`src/rtl/td4_prog_loader_if.sv`:
```
// Serial load link and CPU fetch port of the TD4 program loader.
// master = host/CPU side, slave = loader.
interface td4_prog_loader_if #(
   parameter int ADDR_W = 4,
   parameter int DATA_W = 8
);
   logic              start;
   logic              ser_valid;
   logic              sdi;
   logic [ADDR_W-1:0] cpu_addr;
   logic [DATA_W-1:0] cpu_data;
   logic              cpu_rst_n;
   logic              busy;
   logic              done;
   logic [ADDR_W-1:0] wr_addr;
   logic              err;

   modport master (
      output start, ser_valid, sdi, cpu_addr,
      input  cpu_data, cpu_rst_n, busy, done, wr_addr, err
   );

   modport slave (
      input  start, ser_valid, sdi, cpu_addr,
      output cpu_data, cpu_rst_n, busy, done, wr_addr, err
   );
endinterface

```
`src/rtl/td4_prog_loader.sv`:
```
// TD4 program memory: bit-serial MSB-first loader plus CPU fetch port.
// Define TD4_LOADER_CHECKSUM_EN to add a trailing checksum byte (CHK).
module td4_prog_loader #(
   parameter int ADDR_W = 4,
   parameter int DATA_W = 8
) (
   input logic              clk,
   input logic              rst,
   td4_prog_loader_if.slave bus
);
   localparam int DEPTH = 2**ADDR_W;
   localparam int CNT_W = $clog2(DATA_W);
   localparam logic [CNT_W-1:0] LAST_BIT = CNT_W'(DATA_W-1);
   localparam logic [ADDR_W-1:0] LAST_ADDR = '1;

`ifdef TD4_LOADER_CHECKSUM_EN
   typedef enum logic [1:0] {IDLE, LOAD, CHK, DONE} state_t;
   localparam state_t AFTER_IMG = CHK;
`else
   typedef enum logic [1:0] {IDLE, LOAD, DONE} state_t;
   localparam state_t AFTER_IMG = DONE;
`endif

   state_t state, state_nxt;

   logic [DATA_W-1:0] mem [DEPTH];
   logic [DATA_W-1:0] shift;
   logic [CNT_W-1:0]  bit_cnt;
   logic [ADDR_W-1:0] wr_addr;
   logic [DATA_W-1:0] rx_byte;
   logic              busy;
   logic              done;
   logic              cpu_rls;
   logic              shifting;
   logic              byte_end;
   logic              wr_en;
   logic              img_end;

   // start wins over a coincident bit, which is dropped
   assign rx_byte  = {shift[DATA_W-2:0], bus.sdi};
   assign shifting = busy && bus.ser_valid && !bus.start;
   assign byte_end = shifting && (bit_cnt == LAST_BIT);
   assign wr_en    = byte_end && (state == LOAD);
   assign img_end  = wr_en && (wr_addr == LAST_ADDR);

`ifdef TD4_LOADER_CHECKSUM_EN
   logic [DATA_W-1:0] sum;
   logic              err;
   logic              chk_ok;

   assign chk_ok = (rx_byte == sum);
`endif

   always_ff @(posedge clk or negedge rst) begin
      if (!rst) state <= IDLE;
      else      state <= state_nxt;
   end

   always_comb begin
      state_nxt = state;
      if (bus.start) begin
         state_nxt = LOAD;
      end else begin
         unique case (state)
            LOAD: if (img_end) state_nxt = AFTER_IMG;
`ifdef TD4_LOADER_CHECKSUM_EN
            CHK:  if (byte_end) state_nxt = chk_ok ? DONE : IDLE;
`endif
            default: ;
         endcase
      end
   end

   always_comb begin
      busy    = 1'b0;
      done    = 1'b0;
      cpu_rls = 1'b0;
      unique case (state)
         LOAD: busy = 1'b1;
`ifdef TD4_LOADER_CHECKSUM_EN
         CHK:  busy = 1'b1;
`endif
         DONE: begin
            done    = 1'b1;
            cpu_rls = 1'b1;
         end
         default: ;
      endcase
   end

   always_ff @(posedge clk or negedge rst) begin
      if (!rst) begin
         shift   <= '0;
         bit_cnt <= '0;
         wr_addr <= '0;
      end else if (bus.start) begin
         shift   <= '0;
         bit_cnt <= '0;
         wr_addr <= '0;
      end else if (shifting) begin
         shift   <= rx_byte;
         bit_cnt <= byte_end ? '0 : bit_cnt + 1'b1;
         if (wr_en) wr_addr <= wr_addr + 1'b1;
      end
   end

   always_ff @(posedge clk or negedge rst) begin
      if (!rst) begin
         for (int i = 0; i < DEPTH; i++) mem[i] <= '0;
      end else if (wr_en) begin
         mem[wr_addr] <= rx_byte;
      end
   end

`ifdef TD4_LOADER_CHECKSUM_EN
   always_ff @(posedge clk or negedge rst) begin
      if (!rst) begin
         sum <= '0;
         err <= 1'b0;
      end else if (bus.start) begin
         sum <= '0;
         err <= 1'b0;
      end else begin
         if (wr_en) sum <= sum + rx_byte;
         if (byte_end && state == CHK && !chk_ok) err <= 1'b1;
      end
   end

   assign bus.err = err;
`else
   assign bus.err = 1'b0;
`endif

   assign bus.cpu_data  = mem[bus.cpu_addr];
   assign bus.cpu_rst_n = cpu_rls;
   assign bus.busy      = busy;
   assign bus.done      = done;
   assign bus.wr_addr   = wr_addr;
endmodule
```
`src/flat_wrapper.sv`:
```
// flat-port wrapper written by rule: the top's interface ports become plain ports
module td4_prog_loader_flat 
#(
   parameter int ADDR_W = 4,
   parameter int DATA_W = 8
)
  (clk, rst, bus_start, bus_ser_valid, bus_sdi, bus_cpu_addr, bus_cpu_data, bus_cpu_rst_n, bus_busy, bus_done, bus_wr_addr, bus_err);
  td4_prog_loader_if #(.ADDR_W(ADDR_W), .DATA_W(DATA_W)) bus_i ();
  input logic clk;
  input logic rst;
  input wire logic [$bits(bus_i.start)-1:0] bus_start;
  input wire logic [$bits(bus_i.ser_valid)-1:0] bus_ser_valid;
  input wire logic [$bits(bus_i.sdi)-1:0] bus_sdi;
  input wire logic [$bits(bus_i.cpu_addr)-1:0] bus_cpu_addr;
  output wire logic [$bits(bus_i.cpu_data)-1:0] bus_cpu_data;
  output wire logic [$bits(bus_i.cpu_rst_n)-1:0] bus_cpu_rst_n;
  output wire logic [$bits(bus_i.busy)-1:0] bus_busy;
  output wire logic [$bits(bus_i.done)-1:0] bus_done;
  output wire logic [$bits(bus_i.wr_addr)-1:0] bus_wr_addr;
  output wire logic [$bits(bus_i.err)-1:0] bus_err;
  assign bus_i.start = bus_start;
  assign bus_i.ser_valid = bus_ser_valid;
  assign bus_i.sdi = bus_sdi;
  assign bus_i.cpu_addr = bus_cpu_addr;
  assign bus_cpu_data = bus_i.cpu_data;
  assign bus_cpu_rst_n = bus_i.cpu_rst_n;
  assign bus_busy = bus_i.busy;
  assign bus_done = bus_i.done;
  assign bus_wr_addr = bus_i.wr_addr;
  assign bus_err = bus_i.err;
  td4_prog_loader #(.ADDR_W(ADDR_W), .DATA_W(DATA_W)) u_core (.clk(clk), .rst(rst), .bus(bus_i));
endmodule
```
`config.mk`:
```
export PLATFORM = asap7
export DESIGN_NAME = td4_prog_loader_flat
export DESIGN_NICKNAME = d
export VERILOG_FILES = /design/src/rtl/td4_prog_loader_if.sv /design/src/rtl/td4_prog_loader.sv /design/src/flat_wrapper.sv
export SDC_FILE = /design/constraint.sdc
export NUM_CORES = 1
export LEC_CHECK = 0
export BUFFER_PORTS_ARGS = -buffer_cell BUFx4_ASAP7_75t_R
export CAP_MARGIN = 20
export CORE_MARGIN = 1.5
export CORE_UTILIZATION = 67
export CORNER = WC
export CTS_CLUSTER_SIZE = 14
export DETAILED_ROUTE_END_ITERATION = 16
export GPL_TIMING_DRIVEN = 0
export HOLD_SLACK_MARGIN = 3.0
export PLACE_DENSITY = 0.87
export SLEW_MARGIN = 20
export SYNTH_ARGS = -nofsm -noshare
export SYNTH_HDL_FRONTEND = slang
export SYNTH_SLANG_ARGS = --single-unit
```
`constraint.sdc`:
```
# times in ps, capacitances in fF
create_clock -name clk -period 903 [get_ports clk]
set_input_delay 135.45 -clock clk [delete_from_list [all_inputs] [get_ports clk]]
set_output_delay 135.45 -clock clk [all_outputs]
set_load 2 [all_outputs]
```
`asap7_excerpts/config.mk`:
```
# Excerpt of asap7/config.mk
# A value set with ?= is a default, which the design's own settings replace.
export DONT_USE_CELLS          = *x1p*_ASAP7* *xp*_ASAP7*
export DONT_USE_CELLS          += SDF* ICG*
export MIN_ROUTING_LAYER       ?= M2
export MIN_CLK_ROUTING_LAYER   ?= M4
export MAX_ROUTING_LAYER       ?= M7
```
`asap7_excerpts/tech.lef`:
```
# Excerpt of asap7/lef/asap7_tech_1x_201209.lef
LAYER M1
  TYPE ROUTING ;
  DIRECTION VERTICAL ;
  PITCH 0.036 ;
  WIDTH 0.018 ;
END M1
LAYER M2
  TYPE ROUTING ;
  DIRECTION HORIZONTAL ;
  WIDTH 0.018 ;
  PITCH 0.045 0.036 ;
END M2
LAYER M3
  TYPE ROUTING ;
  DIRECTION VERTICAL ;
  PITCH 0.036 ;
  WIDTH 0.018 ;
END M3
LAYER M4
  TYPE ROUTING ;
  DIRECTION HORIZONTAL ;
  PITCH 0.048 ;
  WIDTH 0.024 ;
END M4
LAYER M5
  TYPE ROUTING ;
  DIRECTION VERTICAL ;
  PITCH 0.048 ;
  WIDTH 0.024 ;
END M5
LAYER M6
  TYPE ROUTING ;
  DIRECTION HORIZONTAL ;
  PITCH 0.064 ;
  WIDTH 0.032 ;
END M6
LAYER M7
  TYPE ROUTING ;
  DIRECTION VERTICAL ;
  PITCH 0.064 ;
  WIDTH 0.032 ;
  TYPE ROUTING ;
  DIRECTION VERTICAL ;
END M7
# Excerpt of asap7/lef/asap7sc7p5t_28_R_1x_220121a.lef
SITE asap7sc7p5t
  CLASS CORE ;
  SIZE 0.054 BY 0.270 ;
END asap7sc7p5t
```
`asap7_excerpts/setRC.tcl`:
```
# Excerpt of asap7/setRC.tcl
# kohm/um and fF/um, for estimates until the routed wires are extracted.
set_layer_rc -layer M2 -resistance 4.62311E-02 -capacitance 1.84542E-01
set_layer_rc -layer M3 -resistance 3.63251E-02 -capacitance 1.53955E-01
set_layer_rc -layer M4 -resistance 2.03083E-02 -capacitance 1.89434E-01
set_layer_rc -layer M5 -resistance 1.93005E-02 -capacitance 1.71593E-01
set_layer_rc -layer M6 -resistance 1.18619E-02 -capacitance 1.76146E-01
set_layer_rc -layer M7 -resistance 1.25311E-02 -capacitance 1.47030E-01
set_wire_rc -signal -resistance 3.23151E-02 -capacitance 1.73323E-01
set_wire_rc -clock -resistance 5.13971E-02 -capacitance 1.44549E-01
```
`asap7_excerpts/cells.lib`:
```
/* An excerpt, not the whole library; the values are those that the flow read. It holds, for a
   selection of cell families, the type with the most total area after synthesis of the first run.
   Some cells of the worst setup path after layout of the first run are included. Some of that
   path's arcs have their delay table, in full. Where several tables fit an arc's edges, the slowest
   sets its delay; tables that set no delay on this path are left out. Further tables are examples,
   with their first few index points only. All files have the units and conditions of the first.
   Other cells, attributes and tables are omitted. */
/* asap7/lib/NLDM/asap7sc7p5t_AO_RVT_SS_nldm_211120.lib.gz */
library (asap7sc7p5t_AO_RVT_SS_nldm_211120) {
  delay_model : table_lookup;
  capacitive_load_unit (1,ff);
  leakage_power_unit : "1pW";
  time_unit : "1ps";
  voltage_unit : "1V";
  nom_temperature : 100;
  nom_voltage : 0.63;
  operating_conditions (PVT_0P63V_100C) {
    process : 1;
    temperature : 100;
    voltage : 0.63;
  }
  power_lut_template (power_template_7x7_x1) {
    variable_1 : input_transition_time;
    variable_2 : total_output_net_capacitance;
  }
  cell (AOI21x1_ASAP7_75t_R) {
    area : 0.11664;
    leakage_power () {
      value : 1808.77;
    }
    pin (Y) {
      direction : output;
      function : "(!A1 * !B) + (!A2 * !B)";
      internal_power () {
        related_pin : "B";
        when : "(!A1 * !A2)";
        rise_power (power_template_7x7_x1) {
          index_1 ("5, 10, 20");
          index_2 ("0.36, 0.72, 1.44");
          values ( \
            "0.200652, 0.203109, 0.205499", \
            "0.197194, 0.198497, 0.201879", \
            "0.193203, 0.194486, 0.19598" \
          );
        }
      }
    }
    pin (A1) {
      direction : input;
      capacitance : 1.02945;
      rise_capacitance : 1.02081;
      fall_capacitance : 1.02945;
    }
    pin (A2) {
      direction : input;
      capacitance : 0.885352;
      rise_capacitance : 0.885352;
      fall_capacitance : 0.883103;
    }
    pin (B) {
      direction : input;
      capacitance : 1.06635;
      rise_capacitance : 1.06635;
      fall_capacitance : 1.06424;
    }
  }
}
/* asap7/lib/NLDM/asap7sc7p5t_INVBUF_RVT_SS_nldm_220122.lib.gz */
library (asap7sc7p5t_INVBUF_RVT_SS_nldm_211120) {
  lu_table_template (delay_template_7x7_x1) {
    variable_1 : input_net_transition;
    variable_2 : total_output_net_capacitance;
  }
  cell (BUFx4_ASAP7_75t_R) {
    area : 0.10206;
    pin (Y) {
      direction : output;
      function : "A";
      timing () {
        related_pin : "A";
        timing_sense : positive_unate;
        timing_type : combinational;
        cell_fall (delay_template_7x7_x1) {
          index_1 ("5, 10, 20, 40, 80, 160, 320");
          index_2 ("2.88, 5.76, 11.52, 23.04, 46.08, 92.16, 184.32");
          values ( \
            "39.754, 45.3062, 54.242, 69.6961, 98.4042, 154.572, 266.457", \
            "41.3493, 46.899, 55.8737, 71.2988, 99.9874, 156.179, 268.107", \
            "44.8485, 50.4083, 59.4001, 74.8202, 103.532, 159.745, 271.653", \
            "52.3152, 57.8161, 66.8055, 82.2616, 110.973, 167.198, 279.097", \
            "66.2139, 71.813, 80.8017, 96.1431, 124.639, 180.904, 293.059", \
            "86.3026, 92.5362, 102.195, 118.1, 146.905, 202.523, 314.259", \
            "112.779, 119.771, 130.383, 147.168, 176.588, 232.386, 343.491" \
          );
        }
      }
    }
    pin (A) {
      direction : input;
      capacitance : 0.511385;
      rise_capacitance : 0.511385;
      fall_capacitance : 0.510635;
    }
  }
}
/* asap7/lib/NLDM/asap7sc7p5t_OA_RVT_SS_nldm_211120.lib.gz */
library (asap7sc7p5t_OA_RVT_SS_nldm_211120) {
  lu_table_template (delay_template_7x7_x1) {
    variable_1 : input_net_transition;
    variable_2 : total_output_net_capacitance;
  }
  cell (OA211x2_ASAP7_75t_R) {
    area : 0.11664;
    leakage_power () {
      value : 2244.72;
    }
    pin (Y) {
      direction : output;
      function : "(A1 * B * C) + (A2 * B * C)";
    }
    pin (A1) {
      direction : input;
      capacitance : 0.452518;
      rise_capacitance : 0.450054;
      fall_capacitance : 0.452518;
    }
    pin (A2) {
      direction : input;
      capacitance : 0.481403;
      rise_capacitance : 0.481403;
      fall_capacitance : 0.480953;
    }
    pin (B) {
      direction : input;
      capacitance : 0.364942;
      rise_capacitance : 0.364942;
      fall_capacitance : 0.359935;
    }
    pin (C) {
      direction : input;
      capacitance : 0.375156;
      rise_capacitance : 0.375156;
      fall_capacitance : 0.368269;
    }
  }
  cell (OA33x2_ASAP7_75t_R) {
    area : 0.1458;
    pin (Y) {
      direction : output;
      function : "(A1 * B1) + (A1 * B2) + (A1 * B3) + (A2 * B1) + (A2 * B2) + (A2 * B3) + (A3 * B1) + (A3 * B2) + (A3 * B3)";
      timing () {
        related_pin : "A3";
        timing_sense : positive_unate;
        timing_type : combinational;
        when : "(!A1 * !A2 * B1 * !B2 * !B3)";
        cell_fall (delay_template_7x7_x1) {
          index_1 ("5, 10, 20, 40, 80, 160, 320");
          index_2 ("1.44, 2.88, 5.76, 11.52, 23.04, 46.08, 92.16");
          values ( \
            "60.5081, 67.7888, 79.046, 96.9658, 127.715, 184.853, 296.844", \
            "61.6817, 68.9682, 80.2171, 98.1353, 128.894, 186.004, 298.025", \
            "63.8992, 71.1806, 82.426, 100.348, 131.12, 188.218, 300.236", \
            "69.2176, 76.4875, 87.727, 105.647, 136.428, 193.531, 305.553", \
            "80.8987, 88.1494, 99.3498, 117.322, 148.063, 205.222, 317.21", \
            "99.8743, 107.382, 119.004, 137.353, 168.369, 225.493, 337.606", \
            "126.264, 134.404, 146.633, 165.577, 197.164, 254.913, 367.336" \
          );
        }
      }
    }
    pin (A1) {
      direction : input;
      capacitance : 0.47547;
      rise_capacitance : 0.475469;
      fall_capacitance : 0.47547;
    }
    pin (A2) {
      direction : input;
      capacitance : 0.447283;
      rise_capacitance : 0.447283;
      fall_capacitance : 0.445937;
    }
    pin (A3) {
      direction : input;
      capacitance : 0.509;
      rise_capacitance : 0.509;
      fall_capacitance : 0.501864;
    }
    pin (B1) {
      direction : input;
      capacitance : 0.507334;
      rise_capacitance : 0.502964;
      fall_capacitance : 0.507334;
    }
    pin (B2) {
      direction : input;
      capacitance : 0.487607;
      rise_capacitance : 0.484076;
      fall_capacitance : 0.487607;
    }
    pin (B3) {
      direction : input;
      capacitance : 0.543279;
      rise_capacitance : 0.543279;
      fall_capacitance : 0.542943;
    }
  }
}
/* asap7/lib/NLDM/asap7sc7p5t_SEQ_RVT_SS_nldm_220123.lib */
library (asap7sc7p5t_SEQ_RVT_SS_nldm_220123) {
  power_lut_template (passive_power_template_7x1) {
    variable_1 : input_transition_time;
  }
  cell (DFFASRHQNx1_ASAP7_75t_R) {
    area : 0.37908;
    leakage_power () {
      value : 4004.39;
    }
    pin (QN) {
      direction : output;
      function : "IQN";
    }
    pin (CLK) {
      direction : input;
      capacitance : 0.433982;
      rise_capacitance : 0.433982;
      fall_capacitance : 0.433396;
      internal_power () {
        when : "(!D * !RESETN * !SETN * !QN)";
        rise_power (passive_power_template_7x1) {
          index_1 ("5, 10");
          values ( \
            "0.212268, 0.210696" \
          );
        }
      }
    }
    pin (D) {
      direction : input;
      capacitance : 0.527811;
      rise_capacitance : 0.527811;
      fall_capacitance : 0.521693;
    }
    pin (RESETN) {
      direction : input;
      capacitance : 0.704025;
      rise_capacitance : 0.704025;
      fall_capacitance : 0.701066;
    }
    pin (SETN) {
      direction : input;
      capacitance : 1.02641;
      rise_capacitance : 1.02641;
      fall_capacitance : 1.0259;
    }
    ff (IQN,IQNN) {
      clear : "!SETN";
      clocked_on : "CLK";
      next_state : "!D";
      preset : "!RESETN";
    }
  }
}
/* asap7/lib/NLDM/asap7sc7p5t_SIMPLE_RVT_SS_nldm_211120.lib.gz */
library (asap7sc7p5t_SIMPLE_RVT_SS_nldm_211120) {
  lu_table_template (delay_template_7x7_x1) {
    variable_1 : input_net_transition;
    variable_2 : total_output_net_capacitance;
  }
  cell (AND4x1_ASAP7_75t_R) {
    area : 0.10206;
    leakage_power () {
      value : 1383.4;
    }
    pin (Y) {
      direction : output;
      function : "(A * B * C * D)";
    }
    pin (A) {
      direction : input;
      capacitance : 0.553061;
      rise_capacitance : 0.552403;
      fall_capacitance : 0.553061;
    }
    pin (B) {
      direction : input;
      capacitance : 0.510941;
      rise_capacitance : 0.510941;
      fall_capacitance : 0.502132;
    }
    pin (C) {
      direction : input;
      capacitance : 0.507309;
      rise_capacitance : 0.507309;
      fall_capacitance : 0.496968;
    }
    pin (D) {
      direction : input;
      capacitance : 0.526481;
      rise_capacitance : 0.526481;
      fall_capacitance : 0.514802;
    }
  }
  cell (NAND2x1_ASAP7_75t_R) {
    area : 0.08748;
    leakage_power () {
      value : 1019.9;
    }
    pin (Y) {
      direction : output;
      function : "(!A) + (!B)";
      timing () {
        related_pin : "B";
        timing_sense : negative_unate;
        timing_type : combinational;
        cell_fall (delay_template_7x7_x1) {
          index_1 ("5, 10, 20, 40, 80, 160, 320");
          index_2 ("0.72, 1.44, 2.88, 5.76, 11.52, 23.04, 46.08");
          values ( \
            "9.04854, 12.295, 18.7377, 31.3295, 56.5121, 106.926, 207.685", \
            "10.6959, 13.9157, 20.2713, 32.9274, 58.1465, 108.504, 209.284", \
            "13.6523, 17.3212, 23.6727, 36.3268, 61.5266, 111.892, 212.49", \
            "17.6222, 22.6604, 30.5918, 43.5317, 68.4885, 118.522, 219.377", \
            "22.5577, 29.4689, 40.4363, 56.6554, 82.4762, 132.469, 232.882", \
            "28.3729, 38.0318, 53.0942, 75.6394, 108.877, 159.779, 261.03", \
            "34.65, 47.8183, 68.7592, 99.8869, 144.873, 213.552, 318.866" \
          );
        }
      }
    }
    pin (A) {
      direction : input;
      capacitance : 0.924899;
      rise_capacitance : 0.924899;
      fall_capacitance : 0.89242;
    }
    pin (B) {
      direction : input;
      capacitance : 0.924444;
      rise_capacitance : 0.924352;
      fall_capacitance : 0.924444;
    }
  }
}
```
Word level (Yosys, flattened, before mapping)
Cells that the tools add are included.
Storage, ports and cells
  bits in registers: 144
  bits in latches: 0
  RAM bits: 0
  memory bits (read-only): 0
  bits of input ports: 9
  output and inout port bits: 16
  logic and storage cells: 63
  memories: 0
Cells by class
  add/sub/neg operators: 2
  $mul: 0
  divide/modulo/power cells: 0
  $lt $le $gt $ge: 3
  eq/ne operators: 4
  shift operators: 0
  multiplexer cells: 19
  bitwise logic cells: 2
  reductions and logical operators: 13
Operators by type and width (count)
  128-bit bitwise mux: 1
  8-bit binary-select mux with 4-bit select: 1
  8-bit demux with 4-bit select: 1
  8-bit 2-to-1 mux: 3
  7-bit 2-to-1 mux: 2
  4-bit 2-to-1 mux: 3
  5-bit >= comparator, second input constant: 2
  4-bit inverter with 5-bit output: 2
  3-bit 2-to-1 mux: 3
  2-bit nonzero test: 4
  1-bit logical AND: 6
  2-bit 2-to-1 mux: 3
  5-bit by 1-bit less-than comparator with 1-bit output, second input constant: 1
  4-bit by 1-bit adder with 4-bit output, second input constant: 1
  4-bit equality test, second input constant: 1
  2-bit AND reduction: 2
  3-bit by 1-bit adder with 3-bit output, second input constant: 1
  3-bit equality test, second input constant: 1
  2-bit by 1-bit equality test with 1-bit output, second input constant: 1
  2-bit equality test, second input constant: 1
  1-bit 2-to-1 mux: 2
  1-bit zero test: 1

Longest topological paths before layout
Gate-level depths: netlist of the first run.
  depth after elaboration: 10
  gate-level depth with buffers: 6
  mapped depth without buffers: 4

Worst setup path before layout of the first run
Ideal clock, no wire load.
  kind: input to output
  start point: input port bus_cpu_addr[1]
  end point: output port bus_cpu_data[6]
  arrival time: 402.9 ps
  data required time: 767.6 ps
  setup slack: 364.7 ps
  stages on the path: 6
  buffers on the path: 2
  cell sequence: BUFx2 -> BUFx2 -> NAND2x1 -> OA211x2 -> OA33x2 -> AND2x2
Between the ends
  word-level cells in the longest chain between the ends: 4
RTL lines
  from (decl): RTL line flat_wrapper.sv:14  | input wire logic [$bits(bus_i.cpu_addr)-1:0] bus_cpu_addr;
  4-bit inverter with 5-bit output (not written as such): RTL line td4_prog_loader.sv:134  | assign bus.cpu_data = mem[bus.cpu_addr];
  8-bit binary-select mux with 4-bit select: RTL line td4_prog_loader.sv:134
  8-bit 2-to-1 mux (not written as such) (2 in a row): RTL line td4_prog_loader.sv:134
  to (decl): RTL line flat_wrapper.sv:15  | output wire logic [$bits(bus_i.cpu_data)-1:0] bus_cpu_data;
No other way between the ends. The select of a mux whose other input is x is not followed.

Final worst setup path of the first run
  start point: input port bus_cpu_addr[1]
  end point: output port bus_cpu_data[1]
The elaborated chain is that of the path after synthesis.

Use of the excerpt's cells after synthesis of the first run
Cells by type
  DFFASRHQNx1: count 144, area of all instances 54.588 um2
  AOI21x1: count 112, area of all instances 13.064 um2
  OA211x2: count 71, area of all instances 8.281 um2
  NAND2x1: count 78, area of all instances 6.823 um2
  AND4x1: count 65, area of all instances 6.634 um2
  OA33x2: count 16, area of all instances 2.333 um2
  other types (24): count 321, area of all instances 24.713 um2
  all cells: count 807, area of all instances 116.436 um2

Slew, load and delay along the final worst setup path of the first run
Loads are pin plus wire capacitance. Wire resistance can move a delay away from a plain table lookup.
Launch
  kind: input to output
  arrival at the input port: 135.4 ps
Arc by arc
  BUFx2: timing arc A -> Y, edges rise -> rise, wire delay to the input 0.2 ps, slew at the input 0.7 ps, fanout 10, load capacitance 5.71 fF, cell delay 37.4 ps
  BUFx2: timing arc A -> Y, edges rise -> rise, wire delay to the input 0.5 ps, slew at the input 47.5 ps, fanout 10, load capacitance 12.33 fF, cell delay 72.8 ps
  NAND2x1: timing arc B -> Y, edges rise -> fall, wire delay to the input 4.4 ps, slew at the input 99.5 ps, fanout 1, load capacitance 0.69 fF, cell delay 23.7 ps
  OA211x2: timing arc B -> Y, edges fall -> fall, wire delay to the input 0.1 ps, slew at the input 28.2 ps, fanout 1, load capacitance 0.91 fF, cell delay 58.2 ps
  OA33x2: timing arc A3 -> Y, edges fall -> fall, wire delay to the input 0.1 ps, slew at the input 21.4 ps, fanout 1, load capacitance 1.79 fF, cell delay 65.9 ps
  AND2x2: timing arc A -> Y, edges fall -> fall, wire delay to the input 0.3 ps, slew at the input 28.9 ps, fanout 1, load capacitance 1.02 fF, cell delay 36.8 ps
  BUFx4: timing arc A -> Y, edges fall -> fall, wire delay to the input 0.1 ps, slew at the input 13.4 ps, fanout 1, load capacitance 2.21 fF, cell delay 41.2 ps
End of the path
  arrival time: 477.5 ps
  data required time: 767.6 ps
  setup slack: 290.1 ps

==> out/results.ini, run 1 <==
[cells_and_area]
syn_to_final_growth_pct = 15.0
finalNonFillerCells = 1102
layout.nets = 1002
diodes = 0
drive_gt1_frac = 0.315
stdcell_area_sq_um = 134

[worst_setup_path]
path_cells = BUFx2 > BUFx2 > NAND2x1 > OA211x2 > OA33x2 > AND2x2 > BUFx4
crit_path_max_incr_delay_ps = 73
path_max_fanout = 10
worst-setup-path-type = in2out
cp.required_ps = 768
slowest_stage = BUFx2
critPathLaunchType = input pin
arrival_ps = 477
end_kind = primary output
crit_top_cell = BUFx2

[placement]
globalplace.congestion = 0.629
port_buffers = 22
place_inst = 1070
placed_cell_area_sq_um = 129
hpwlAfterDp_um = 2110

[clocking]
numCtsBuffers = 17
clock_latency_ps = 127
clk_pin_slew_worst_paths_ps = 23
cts.sinks = 144
htreeDepth = 4
clock-root-buffer = BUFx4
ctsLongestPathBuffers = 2
cts-resized-gates = 0
post-cts-setup-buffers = 0
cts_tree = done
cts_hold_buf = 0

[sta]
rsz0062_at_grt = no
fin_skew_ps = 8.82
finalHoldViolCount = 0
final.period_utilization = 0.679
tightest_slew_ps = 156
setup_tns_ps = 0
slew_viol_final = 0
final-setup-viol-count = 0
fmax_mhz = 1630
slew_headroom = 0.512
fin_crit_ps = 613
holdWs_ps = 13.4

[synthesis]
ys_ff_latch = 144
syn_inst = 807
synth_area_leaders = DFFASRHQNx1, AOI21x1, OA211x2
synth-seq-area-share = 0.469
syn_area_sq_um = 116
synthAdderAreaFrac = 0
async_reset_ff_frac = 1.00
yosys-top-cells-count = DFFASRHQNx1, AOI21x1, BUFx2
synth_top_area_cell = DFFASRHQNx1
synthFlopType = DFFASRHQNx1
synth_compound_area_frac = 0.256
yosysWarnings = 1
syn_area_per_cell_sq_um = 0.144
synth.most_common_cell = DFFASRHQNx1
yosys.area_share.simple = 0.179
synth_comb_area_leader = compound AO/OA/AOI/OAI gates
synth_xor_area_frac = 0.00551
synth_top_area_share = 0.469
yosysUniqueCellTypes = 30

[die]
die_h_um = 16.2
die_w_um = 16.2
row_count = 48
start_util = 0.685
ios = 25
core-area_sq_um = 170
dieArea_sq_um = 262

[detailed_routing]
drc_errors = 0
viasPerCell = 8.13
drt-total-wl_um = 2910
antenna_left = 0
first_pass_iters = 4
drt_iter0_drc = 287
num_vias = 8963
wl_per_cell_um = 2.64

[global_routing]
m3_usage = 0.284
grt_pass1_wl_um = 4310
m2_usage = 0.287
gr-usage-m4 = 0.0442
grt_usage = 0.134
grt_pass1_vias = 7802
grt_max_degree = 57
grt_overflow = 0
busiest_layer = M2

[power_and_ir_drop]
power.density_mw_per_mm2 = 2230
ir_worst_vdd_uv = 1360
p_leak_nw = 1430

[status]
outcome = finished, final reports clean

[hold_path]
hold_path.class = in2async

[flow_run]
cap_violations = 0

report_power, final:
group	total [mW]	leakage [nW]	internal [mW]	switching, mW
Sequential	0.120	408	0.119	0.000540
Clock	0.146	105	0.0877	0.0580
Combinational	0.0328	917	0.0114	0.0205
layer usage:
layer	vias to the layer above	wire [um]
M7	-	0
M6	0	10
M5	4	87
M4	89	501
M3	1003	1520
M2	4805	787
M1	3062	-
final cells by class:
cell class                 instances  area, sq um
buffer                            90         6.72
timing repair buffer              24         3.08
tap                               96         2.80
clock buffer                      26         4.83
multi-input combinational        486         51.3
sequential                       144         54.6
tie                              145         6.34
clock inverter                     6        0.510
fill                             848         36.2
inverter                          85         3.76
worst paths after layout:
check	from	endpoint	slack, ps	cells past startpoint
min	rst	u_core.mem[102]$_DFFE_PN0P_	13	1
max	bus_cpu_addr[1]	bus_cpu_data[1]	290	7
min reg2reg	u_core.mem[115]$_DFFE_PN0P_	u_core.mem[115]$_DFFE_PN0P_	84	1
min in group clk	bus_start	u_core.state[0]$_DFFE_PN0P_	57	2
max in group asynchronous	rst	u_core.mem[24]$_DFFE_PN0P_	761	2
max reg2reg	u_core.state[0]$_DFFE_PN0P_	u_core.mem[88]$_DFFE_PN0P_	427	5
layout by cell type, fill, tap and decap left out, drive strengths merged, types with 3 or more instances in the layout:
| master | count |
|---|---|
| OR5 | 4 |
| OA33 | 16 |
| OR4 | 4 |
| BUF | 140 |
| AND3 | 24 |
| OA211 | 71 |
| AND4 | 65 |
| DFFASRHQN | 144 |
| NAND2 | 78 |
| OR3 | 15 |
| INV | 91 |
| AO21 | 13 |
| OA21 | 48 |
| AOI21 | 112 |
| TIEHI | 144 |
| XNOR2 | 4 |
| AND2 | 22 |
| OR2 | 3 |
| AND5 | 3 |
cell families after synthesis:
kind of cell	Yosys count
AO/OA/AOI/OAI	261
AND/OR/NAND/NOR	221
buffers and inverters	175
flip-flops	144
XOR/XNOR	4
other	2
critical path, delay by kind of cell:
kind | cells | cell delay [ps]
simple gates | 2 | 60
buf+inv | 3 | 151
compound gates | 2 | 124
stage by stage:
| step | util | setup slack, ps | total power [mW] |
|---|---|---|---|
| 6_report | 0.787 | 290 | 0.299 |
| 5_1_grt | 0.787 | 283 | 0.305 |
| 4_1_cts | 0.787 | 294 | 0.297 |
| 3_5_place_dp | 0.756 | 297 | 0.155 |
| 3_3_place_gp | 0.751 | 299 | 0.154 |
| 2_1_floorplan | - | 365 | 0.145 |
flip-flops by register name (all words and copies together) (netlist names):
register	cells
u_core.mem	128
u_core.state	2
u_core.bit_cnt	3
u_core.shift	7
u_core.bus.wr_addr	4
Note: power is estimated with default switching activity, not from simulation.
==> run 2: changes to the inputs <==
ABC_AREA = 1   (was default)
CORE_UTILIZATION = 63   (was 67)
PLACE_DENSITY = 0.83   (was 0.87)
clock period = 600 ps   (was 903 ps; I/O delays follow)
==> run 2 against run 1 <==
Clock power up 42%. Largest power group unchanged. Non-clock buffer count decreased by 21. Worst setup slack worse by 220 ps. Critical path type unchanged. Largest cell class is now multi-input gates. Clock skew rose by 1.9 ps.
==> out/results.ini, run 2 <==
[worst_setup_path]
path_max_fanout = 10  ; unchanged
arrival_ps = 444  ; -33 ps
end_kind = primary output
cp-endpoint = bus_cpu_data[0]
cp_num_buf_inv = 4  ; +1
startpoint = bus_cpu_addr[0]
r2r-start = u_core.state[1]$_DFFE_PN0P_
critPathLaunchType = input pin
r2r_setup_slack_ps = 93  ; -334 ps
cpLargestDelayFamily = buffers and inverters
worstReg2RegEnd = u_core.mem[82]$_DFFE_PN0P_
cp.required_ps = 510  ; -258 ps
path_depth = 9  ; +2
slowest_stage = BUFx2
crit_path_max_incr_delay_ps = 59  ; -13 ps
rr_worst_depth = 6  ; +1
path_cells = BUFx4 > BUFx2 > BUFx2 > AO21x1 > AO21x1 > AOI21x1 > OAI21x1 > NAND2x1 > BUFx4
worst-setup-path-type = in2out

[detailed_routing]
drt-total-wl_um = 2740  ; -6.0%
dr_wl_m3_um = 1330  ; -13%
viasPerCell = 7.48  ; -8.0%
num_vias = 8748  ; -2.4%
wl_m2_um = 903  ; +15%
wl_per_cell_um = 2.34  ; -11%
drc_errors = 0  ; unchanged
first_pass_iters = 3  ; -1
antenna_left = 0  ; unchanged
drt_iter0_drc = 157  ; -45%
wl_m4_um = 436  ; -13%

[synthesis]
synth_top_area_cell = DFFASRHQNx1
synth_top_area_share = 0.449  ; -0.0196
synthFlopType = DFFASRHQNx1
yosys-top-cells-count = OAI21x1, DFFASRHQNx1, AO21x1
syn_area_sq_um = 122  ; +4.4%
syn_area_per_cell_sq_um = 0.140  ; -3.1%
ys_ff_latch = 144  ; unchanged
yosysWarnings = 1  ; unchanged
synth-seq-area-share = 0.449  ; -0.0196
synth.most_common_cell = OAI21x1
yosysUniqueCellTypes = 27  ; -10%
syn_inst = 869  ; +7.7%
async_reset_ff_frac = 1.00  ; unchanged
synth_area_leaders = DFFASRHQNx1, OAI21x1, AO21x1

[status]
outcome = finished, final reports clean

[cells_and_area]
layout.nets = 1065  ; +6.3%
diodes = 0  ; unchanged
regMostFlops = u_core.mem
layout_commonest_cell = OAI21x1
n_fill_cell = 1007  ; +19%
syn_to_final_growth_pct = 14.5
stdcell_area_sq_um = 139  ; +3.9%
drive_gt1_frac = 0.173  ; -0.142
finalNonFillerCells = 1169  ; +6.1%
largest_reg_flops = 128  ; unchanged
layout_common_cells = OAI21x1, DFFASRHQNx1, TIEHIx1, AO21x1, INVx1
top_regs = u_core.mem x128, u_core.shift x7, u_core.bus.wr_addr x4

[global_routing]
grt_pass1_wl_um = 4280  ; -0.84%
grt_overflow = 0  ; unchanged
grt_pass1_vias = 7803  ; +0.013%
grt_max_degree = 59  ; +3.5%
grt_usage = 0.120  ; -0.0135

[power_and_ir_drop]
p_int_uw = 261  ; +20%
p_sw_uw = 129  ; +63%
power.total_uw = 391  ; +31%
ir_worst_vdd_uv = 1390  ; +2.6%
seqPwrFrac = 0.342  ; -0.061
p_sw_frac = 0.328  ; +0.0641
clockPowerShare = 0.533  ; +0.045
comb_power_share = 0.125  ; +0.015
power.density_mw_per_mm2 = 2810  ; +26%
p_leak_nw = 1420  ; -0.43%

[clocking]
cts_tree = done
numCtsBuffers = 17  ; unchanged
clock-root-buffer = BUFx4
cts-resized-gates = 0  ; unchanged
cts.sinks = 144  ; unchanged
ctsLongestPathBuffers = 2  ; unchanged
clk_pin_slew_worst_paths_ps = 26  ; +3 ps
post-cts-setup-buffers = 0  ; unchanged
clock_latency_ps = 130  ; +3 ps
htreeDepth = 4  ; unchanged

[sta]
fin_crit_ps = 534
fmax_mhz = 1870
final-setup-viol-count = 0  ; unchanged
slew_headroom = 0.347  ; -0.165
fin_ws_ps = 65.6  ; -224 ps
fin_skew_ps = 10.8  ; +1.94 ps
final.period_utilization = 0.891
rsz0062_at_grt = no
setup_tns_ps = 0  ; unchanged
finalHoldViolCount = 0  ; unchanged
tightest_slew_ps = 209  ; +52.7 ps
slew_viol_final = 0  ; unchanged

[hold_path]
hold_path.class = in2async

[placement]
post-place-ws_ps = 72.0  ; -225 ps
place_inst = 1134  ; +6.0%
placed_cell_area_sq_um = 134  ; +4.0%
port_buffers = 20  ; -9.1%
globalplace.congestion = 0.594  ; -5.6%
hpwlAfterDp_um = 2020  ; -4.0%

[flow_run]
cap_violations = 0  ; unchanged

[die]
dieArea_sq_um = 285  ; +8.9%
ios = 25  ; unchanged
start_util = 0.651  ; -0.0335
die_w_um = 16.9  ; +4.4%
row_count = 50  ; +4.2%
die_h_um = 16.9  ; +4.4%
core-area_sq_um = 187  ; +9.7%

## run 2: changes by cell type after synthesis, moves of 16 or more
cell     before  now
INVx1        82  122
NAND2x1      78   50
AOI21x1     112   17
BUFx2        83   62
OAI21x1       1  248
AND4x1       65    0
OA33x2       16    0
OA21x2       48   17
AO21x1       12  123
OA211x2      71    0
## run 2: per-layer routing
metal / part of all wire / track usage
M7: 0 / 0
M6: 0.00037 / 0
M5: 0.025 / 0.0280
M4: 0.16 / 0.0326
M3: 0.48 / 0.236
M2: 0.33 / 0.294
## run 2: cell type report
cell class / count / area [sq um] / share of cell area
clock buffer: 19 / 3.72 / 0.0267
multi-input combinational: 526 / 56.0 / 0.403
timing repair buffer: 25 / 3.21 / 0.0231
tie: 145 / 6.34 / 0.0456
tap: 100 / 2.92 / 0.0210
buffer: 68 / 5.09 / 0.0366
inverter: 129 / 5.76 / 0.0414
sequential: 144 / 54.6 / 0.392
clock inverter: 13 / 1.49 / 0.0107
## run 2: worst min path at each step
stage	end	startpoint	slack (ps)	depth (start not counted)
after CTS	u_core.state[0]$_DFFE_PN0P_	bus_start	5	2
after global routing	u_core.mem[78]$_DFFE_PN0P_	rst	8	3
after floorplan	u_core.bit_cnt[0]$_DFFE_PN0P_	rst	62	0
after global placement	u_core.mem[21]$_DFFE_PN0P_	u_core.mem[21]$_DFFE_PN0P_	81	1
after detailed placement	u_core.mem[26]$_DFFE_PN0P_	u_core.mem[26]$_DFFE_PN0P_	81	1
final	u_core.mem[70]$_DFFE_PN0P_	rst	7	3
## run 2: logic make-up (layout without fill, tap and decap cells)
logic type | after synthesis | count (layout) | synth area share
DFF | 144 | 144 | 0.449
and+or+nand+nor | 118 | 118 | 0.100
AOI/OAI and AO/OA | 408 | 408 | 0.361
other | 2 | 145 | 0.000720
buffers and inverters | 197 | 254 | 0.0893
## run 2: through the flow
stage / hold slack (ps) / util
final: 7.41 / 0.745
after global routing: 7.86 / 0.745
after CTS: 4.69 / 0.745
after detailed placement: 81.4 / 0.716
after global placement: 81.3 / 0.711
after floorplan: 61.8 / -
## run 2: power groups by stage
stage	clock (mW)	sequential, mW	combinational [mW]
floorplan	0	0.137	0.0333
global placement	0	0.137	0.0460
detailed placement	0	0.137	0.0479
CTS	0.208	0.134	0.0482
global route	0.217	0.134	0.0513
finish	0.208	0.134	0.0489
## run 2: what timing repair did
action / in CTS / in global routing
hold endpoints to repair: 29 / 1
setup endpoints to repair: 0 / 0
hold buffers: 2 / 1
## run 2: worst reg2reg max path, stage delays in order (launching register included)
cell and delay (ps):
DFFASRHQNx1 128, NAND3x2 66, NOR3x2 59, NAND3x1 80, BUFx2 87, OAI21x1 30
OAI21x1 17
